$ cat config.mk
export PLATFORM = ihp-sg13g2
export DESIGN_NAME = bcd_serial_adder_ctrl
export DESIGN_NICKNAME = d
export VERILOG_FILES = /design/src/rtl/bcd_serial_adder_ctrl.sv
export SDC_FILE = /design/constraint.sdc
export NUM_CORES = 1
export LEC_CHECK = 0
export ABC_AREA = 1
export BUFFER_PORTS_ARGS = -buffer_cell sg13g2_buf_2
export CELL_PAD_IN_SITES_DETAIL_PLACEMENT = 2
export CELL_PAD_IN_SITES_GLOBAL_PLACEMENT = 2
export CORE_UTILIZATION = 33
export DETAILED_ROUTE_END_ITERATION = 8
export PLACE_DENSITY_LB_ADDON = 0.15
export SLEW_MARGIN = 20
export SYNTH_ARGS = -nofsm -noshare
export SYNTH_HDL_FRONTEND = slang
export SYNTH_SLANG_ARGS = --single-unit
$ cat constraint.sdc
create_clock -name clk -period 1.7 [get_ports clk]
set_clock_uncertainty 0.15 [all_clocks]
set_input_delay 0.255 -clock clk [delete_from_list [all_inputs] [get_ports clk]]
set_output_delay 0.255 -clock clk [all_outputs]
set_load 0.005 [all_outputs]
$ cat src/rtl/bcd_serial_adder_ctrl.sv
// Serial packed-BCD adder: one digit per clock, LSD first, start/busy/done handshake.
// Optional macro BCD_SUB_EN adds a 'sub' port (ten's-complement a-b).
module bcd_serial_adder_ctrl #(
  parameter int DIGITS = 4
) (
  input  logic                clk,
  input  logic                rst,
  input  logic                start,
  input  logic [4*DIGITS-1:0] a,
  input  logic [4*DIGITS-1:0] b,
  input  logic                cin,
`ifdef BCD_SUB_EN
  input  logic                sub,
`endif
  output logic                busy,
  output logic                done,
  output logic [4*DIGITS-1:0] sum,
  output logic                cout,
  output logic                invalid
);

  localparam int W  = 4 * DIGITS;
  localparam int CW = (DIGITS > 1) ? $clog2(DIGITS) : 1;

  typedef enum logic [1:0] {IDLE, RUN, DONE} state_t;

  state_t         state;
  logic [W-1:0]   a_q, b_q, acc;
  logic [CW-1:0]  cnt;
  logic           carry;

  logic [W-1:0]   b_in;
  logic           cin_in;
  logic           inv_in;

  // Subtraction is folded in at latch time so the digit step is always a plain add.
  always_comb begin
    b_in   = b;
    cin_in = cin;
`ifdef BCD_SUB_EN
    if (sub) begin
      cin_in = 1'b1;
      for (int i = 0; i < DIGITS; i++)
        b_in[4*i +: 4] = 4'd9 - b[4*i +: 4];
    end
`endif
    inv_in = 1'b0;
    for (int i = 0; i < DIGITS; i++)
      if (a[4*i +: 4] > 4'd9 || b[4*i +: 4] > 4'd9)
        inv_in = 1'b1;
  end

  logic [3:0]   a_d, b_d, d;
  logic [4:0]   t, t6;
  logic         c_nxt;
  logic [W-1:0] acc_nxt;

  always_comb begin
    a_d = a_q[int'(cnt)*4 +: 4];
    b_d = b_q[int'(cnt)*4 +: 4];
    t   = {1'b0, a_d} + {1'b0, b_d} + {4'b0, carry};
    t6  = t + 5'd6;
    if (t > 5'd9) begin
      d     = t6[3:0];
      c_nxt = 1'b1;
    end else begin
      d     = t[3:0];
      c_nxt = 1'b0;
    end
    acc_nxt = acc;
    acc_nxt[int'(cnt)*4 +: 4] = d;
  end

  always_ff @(posedge clk or posedge rst) begin
    if (rst) begin
      state   <= IDLE;
      a_q     <= '0;
      b_q     <= '0;
      acc     <= '0;
      cnt     <= '0;
      carry   <= 1'b0;
      busy    <= 1'b0;
      done    <= 1'b0;
      sum     <= '0;
      cout    <= 1'b0;
      invalid <= 1'b0;
    end else begin
      done <= 1'b0;
      case (state)
        IDLE, DONE: begin
          if (start) begin
            a_q     <= a;
            b_q     <= b_in;
            carry   <= cin_in;
            invalid <= inv_in;
            cnt     <= '0;
            acc     <= '0;
            busy    <= 1'b1;
            state   <= RUN;
          end else begin
            state <= IDLE;
          end
        end
        RUN: begin
          carry <= c_nxt;
          acc   <= acc_nxt;
          if (cnt == CW'(DIGITS - 1)) begin
            sum   <= acc_nxt;
            cout  <= c_nxt;
            busy  <= 1'b0;
            done  <= 1'b1;
            state <= DONE;
          end else begin
            cnt <= cnt + 1'b1;
          end
        end
        default: begin
          busy  <= 1'b0;
          state <= IDLE;
        end
      endcase
    end
  end

endmodule

==> flow_metrics.env, run 1 <==
export IMPL_outcome="finished with violations"
export IMPL_violations="fanout limit, setup timing"
export IMPL_grt_pass1_vias=3411
export IMPL_ctsRootBufferMaster="buf_4"
export IMPL_timing_final_crit_share_pct=115
export IMPL_grt_antenna_before_repair=0
export IMPL_syn_inst=374
export IMPL_cts_sinks=69
export IMPL_core_area_mm2=0.0179
export IMPL_setup_viol=17
export IMPL_critPathKind="register to register"
export IMPL_synth_mux_area_share_pct=5.37
export IMPL_syn_avg_cell_area_um2=16.3
export IMPL_critPathMaxFanout=6
export IMPL_ys_seq_area_share_pct=55.6
export IMPL_final_common_cell="buf_1"
export IMPL_drive_above_1_share_pct=22.4
export IMPL_cts_tree="built"
export IMPL_final_cell_mix="buf_1 (74), dfrbpq_1 (67), buf_2 (63)"
export IMPL_core_rowCount=35
export IMPL_clockBufferDepth=2
export IMPL_rrSetupSlack_ps=-260
export IMPL_vias_per_cell=5.45
export IMPL_layout_cells_non_filler=563
export IMPL_dp_cells=485
export IMPL_diodes=0
export IMPL_cap_viol_max_count=0
export IMPL_fp_dieH_um=171
export IMPL_place_hpwl_um=11000
export IMPL_ios=56
export IMPL_syn_num_nets=410
export IMPL_yosys_area_share_simple_pct=20.7
export IMPL_n_fill_cell=1172
export IMPL_clock_latency_ps=350
export IMPL_wl_um=14600
export IMPL_cts_inserted_buffers=17
export IMPL_die_area_mm2=0.0292
export IMPL_h_tree_depth=4
export IMPL_final_util_pct=46.0
export IMPL_preCtsSetupSlack_ps=-360
export IMPL_grt_remaining_overflow=0
export IMPL_yosys_area_top_type_share_pct=55.6
export IMPL_synthesis_area_mm2=0.00608
export IMPL_synth_xor_area_share_pct=1.43
export IMPL_place_port_buffers=55
export IMPL_fmax_mhz=511
export IMPL_rsz0062_at_grt="true"
export IMPL_arrival_ps=2010
export IMPL_drv_slew=0
export IMPL_synth_area_top_cells="dfrbpq_1 (56%), nand2_1 (8.7%), mux2_1 (5.4%)"
export IMPL_synth_compound_area_share_pct=10.6
export IMPL_grt_usage_pct=7.03
export IMPL_yosysTopAreaCell="dfrbpq_1"
export IMPL_layout_nets=590
export IMPL_ys_warnings_count=1
export IMPL_tap_cells=0
export IMPL_vias=3069
export IMPL_cp_end_kind="register"
export IMPL_wl_per_cell_um=25.9
export IMPL_routabilityCongestion=0.485
export IMPL_initial_core_util_pct=34.0
export IMPL_start_kind="register"
export IMPL_final_antenna_net_count=0
export IMPL_path_clk_slew_ps=30
export IMPL_syn_to_final_growth_pct=35.4
export IMPL_grt_pass1_wl_um=22800
export IMPL_hp_class="input port to asynchronous set/reset pin"
export IMPL_synth_distinct_cells=24
export IMPL_ys_ff_latch=69
export IMPL_worst_slew_pin_slew_ps=271
export IMPL_critPathRequiredTime_ps=1760
export IMPL_synth_comb_area_leader="simple AND/OR/NAND/NOR gates"
export IMPL_die_w_um=171
export IMPL_hold_viol=0
export IMPL_min_period_ps=1960
export IMPL_fanout_violations=1
export IMPL_drc=0
export IMPL_setup_slack_ps=-258
export IMPL_drtPass1Iterations=4
export IMPL_slew_limit_headroom_pct=89.2
export IMPL_first_iter_violations=115
export IMPL_grt_max_degree=17
per-layer routing:
metal,global-route usage (%),share of wire [%],wire length [um],vias up
Metal3,10.4,41,5980,25
Metal2,18.6,58,8450,1394
Metal1,-,-,-,1648
Metal5,0,0.0069,1,-
Metal4,0,1.1,158,2
final timing paths:
kind / cells after the start / start / endpoint
max reg2reg: 15 / cnt[0]$_DFFE_PP0P_ / sum[15]$_DFFE_PP0P_
max: 15 / cnt[0]$_DFFE_PP0P_ / sum[15]$_DFFE_PP0P_
min reg2reg: 2 / sum[7]$_DFFE_PP0P_ / sum[7]$_DFFE_PP0P_
min in group clk: 2 / sum[7]$_DFFE_PP0P_ / sum[7]$_DFFE_PP0P_
min: 2 / rst / a_q[6]$_DFFE_PP0P_
max in group asynchronous: 4 / rst / b_q[13]$_DFFE_PP0P_
cells by family after synthesis:
logic type,Yosys count
flip-flops,69
multiplexers,18
AND/OR/NAND/NOR,154
AO/OA/AOI/OAI,68
buffers and inverters,59
XOR/XNOR,6
Yosys cell counts:
| library cell | count |
|---|---|
| nor2b_2 | 1 |
| buf_2 | 4 |
| buf_4 | 1 |
| inv_1 | 41 |
| nand2b_1 | 10 |
| o21ai_1 | 36 |
| xor2_1 | 3 |
| xnor2_1 | 3 |
| inv_2 | 3 |
| dfrbpq_1 | 69 |
| mux2_1 | 18 |
| nand2_2 | 9 |
| buf_8 | 1 |
| nand2_1 | 73 |
| nand3_1 | 22 |
| nor2_2 | 2 |
| nor2b_1 | 6 |
| nor4_1 | 1 |
| a21oi_2 | 3 |
| a21oi_1 | 22 |
| nand4_1 | 6 |
| buf_1 | 9 |
| nor2_1 | 24 |
| a22oi_1 | 7 |
critical path: stages (launching register included):
cell and delay [ps]:
dfrbpq_2 210, buf_1 80, nor2_2 80, buf_2 110
nand2_1 50, o21ai_1 60, nor2_2 60, xnor2_1 110
o21ai_1 180, xnor2_1 180, nand2_2 110, nand2_2 60
nor2b_2 190, buf_1 110, nand2_1 50, o21ai_1 40
layout make-up:
| cell class | instances | area, um^2 | area share [%] |
|---|---|---|---|
| Inverter | 44 | 250 | 3.04 |
| Clock buffer | 17 | 392 | 4.76 |
| Sequential cell | 69 | 3380 | 41.1 |
| Timing Repair Buffer | 176 | 1750 | 21.3 |
| Clock inverter | 11 | 59.9 | 0.727 |
| Multi-Input combinational cell | 246 | 2390 | 29.1 |
registers in the layout, summed over array words and instances (netlist names), 2 cells and up:
signal,count
a_q,16
acc,12
b_q,16
cnt,2
state,2
sum,16
through the flow:
step	hold slack (ps)	setup TNS, ps	instance area (um^2)
global route	30.6	-6760	8230
global placement	127	-4170	7030
CTS	47.3	-3340	8150
finish	61.1	-3570	8230
detailed placement	132	-5190	7030
floorplan	116	0	6080
timing repair:
| action | 4_1_cts | 5_1_grt |
|---|---|---|
| pin swaps | 9 | 8 |
| setup endpoints to repair | 19 | 24 |
| hold buffers | 33 | 0 |
| gates resized for setup | 18 | 7 |
| endpoints found under the hold margin | 33 | 0 |
| gates cloned | 0 | 0 |
| setup buffers | 10 | 8 |
Power of run 1 is left out: the tool's default activity adds up to more than one toggle a clock period on the data nets, which glitch-free logic cannot reach.
==> inputs of run 2 (changes only) <==
CORE_MARGIN = 17   (was default)
HOLD_SLACK_MARGIN = 0.08   (was default)
==> run 2 against run 1 <==
Utilization up 0.071 points. Register-to-register slack improved by 40 ps. Via count is 0.78% higher. Cell count decreased by 1.2%. Critical path depth shrank 2. The run still ends with fanout limit, setup timing unresolved. Design area rose by 0.15%. Maximum frequency grew 2.2%. Global-route usage is 0.21 points higher. Setup slack better by 42 ps. Hold slack improved by 64 ps. Sequential cell count unchanged. Routed wire length grew 1.7%.
==> flow_metrics.env, run 2 (synthesis results as in run 1) <==
export IMPL_cap_viol_max_count=0
export IMPL_drtPass1Iterations=4
export IMPL_routabilityCongestion=0.490
export IMPL_drv_slew=0
export IMPL_hold_viol=0
export IMPL_min_period_ps=1920
export IMPL_seqCellArea_mm2=0.00338
export IMPL_holdWs_ps=125
export IMPL_whs_path_depth=5
export IMPL_ctsRootBufferMaster="buf_4"
export IMPL_worst_slew_pin_slew_ps=372
export IMPL_drive_above_1_share_pct=23.2
export IMPL_tap_cells=0
export IMPL_worst_path_max_delay_cell="dfrbpq_2"
export IMPL_hold_end="carry$_DFFE_PP0P_"
export IMPL_layout_nets=583
export IMPL_vias_per_cell=5.56
export IMPL_grt_remaining_overflow=0
export IMPL_rsz0062_at_grt="true"
export IMPL_drc=0
export IMPL_place_hpwl_um=10600
export IMPL_n_fill_cell=1172
export IMPL_final_cell_mix="dfrbpq_1 (67), buf_1 (67), buf_2 (61)"
export IMPL_grt_pass1_wl_um=23300
export IMPL_wl_per_cell_um=26.7
export IMPL_first_iter_violations=78
export IMPL_final_util_pct=46.0
export IMPL_slew_limit_headroom_pct=85.2
export IMPL_cp_end_kind="register"
export IMPL_critPathRequiredTime_ps=1750
export IMPL_r2r_start="cnt[0]$_DFFE_PP0P_"
export IMPL_setup_slack_ps=-216
export IMPL_fanout_violations=1
export IMPL_h_tree_depth=4
export IMPL_fp_dieH_um=170
export IMPL_cts_inserted_buffers=17
export IMPL_vias=3093
export IMPL_reg_largest_list="a_q (16), b_q (16), sum (16)"
export IMPL_setup_tns_final_ps=-3090
export IMPL_critical_path_cell_chain="buf_8 -> nand2_2 -> o21ai_1 -> nor2_2 -> xnor2_1 -> o21ai_1 -> xnor2_1 -> buf_1 -> nand2_2 -> nand2_2 -> nor2b_2 -> a21oi_2 -> o21ai_1"
export IMPL_core_area_mm2=0.0179
export IMPL_reg2reg_depth=13
export IMPL_diodes=0
export IMPL_syn_to_final_growth_pct=35.6
export IMPL_setup_viol=17
export IMPL_r2r_end="acc[3]$_DFFE_PP0P_"
export IMPL_max_stage_delay_ps=240
export IMPL_fmax_mhz=522
export IMPL_cts_tree="built"
export IMPL_hold_start="start"
export IMPL_timing_final_crit_share_pct=113
export IMPL_multiInputGateArea_mm2=0.00240
export IMPL_path_clk_slew_ps=30
export IMPL_crit_start="cnt[0]$_DFFE_PP0P_"
export IMPL_clockBufferDepth=2
export IMPL_die_w_um=170
export IMPL_cts_sinks=69
export IMPL_critPathKind="register to register"
export IMPL_final_area_mm2=0.00824
export IMPL_wl_um=14800
export IMPL_start_kind="register"
export IMPL_critPathMaxFanout=6
export IMPL_grt_usage_pct=7.24
export IMPL_place_port_buffers=55
export IMPL_grt_antenna_before_repair=0
export IMPL_ios=56
export IMPL_outcome="finished with violations"
export IMPL_final_antenna_net_count=0
export IMPL_arrival_ps=1970
export IMPL_clock_latency_ps=340
export IMPL_hp_class="input port to register"
export IMPL_initial_core_util_pct=34.0
export IMPL_grt_pass1_vias=3500
export IMPL_place_area_mm2=0.00696
export IMPL_violations="fanout limit, setup timing"
export IMPL_die_area_mm2=0.0288
export IMPL_core_rowCount=35
export IMPL_rrSetupSlack_ps=-220
export IMPL_grt_max_degree=17
## run 2: per-stage QoR
step | worst slack, ps | instances
final | -216 | 556
after global routing | -354 | 556
after CTS | -102 | 549
after detailed placement | -179 | 479
after global placement | -111 | 479
after floorplan | 55.2 | 374
## run 2: worst max path at each step
stage                               to
floorplan           acc[5]$_DFFE_PP0P_
global placement    acc[7]$_DFFE_PP0P_
detailed placement  acc[3]$_DFFE_PP0P_
CTS                 acc[9]$_DFFE_PP0P_
global route        acc[3]$_DFFE_PP0P_
finish              acc[3]$_DFFE_PP0P_
## run 2: cell type report
class                   count  area share (%)
repair buffers            169            21.2
clock inverters            11           0.726
inverters                  44            3.10
flip-flops and latches     69            41.0
clock buffers              17            4.75
multi-input cells         246            29.1
## run 2: worst max-delay path: cells and delay by family, from the launching register on
family	cells	cell delay, ps
AO/OA/AOI/OAI	4	500
flip-flops	1	240
buffers and inverters	2	210
XOR/XNOR	2	250
AND/OR/NAND/NOR	5	430
## run 2: per-layer routing
metal   global-route usage, %  wire (um)  share of wire, %
Metal4                      0        269               1.8
Metal3                   10.7       5970                40
Metal5                      0          0                 0
Metal2                   19.2       8600                58
## run 2: repair_timing
item | in CTS | in global routing
endpoints found under the setup margin | 17 | 20
resized for setup | 20 | 15
hold buffers | 34 | 0
pin swaps | 6 | 11
setup buffers | 8 | 9
hold endpoints to repair | 36 | 0
Power of run 2 is left out for the same reason.
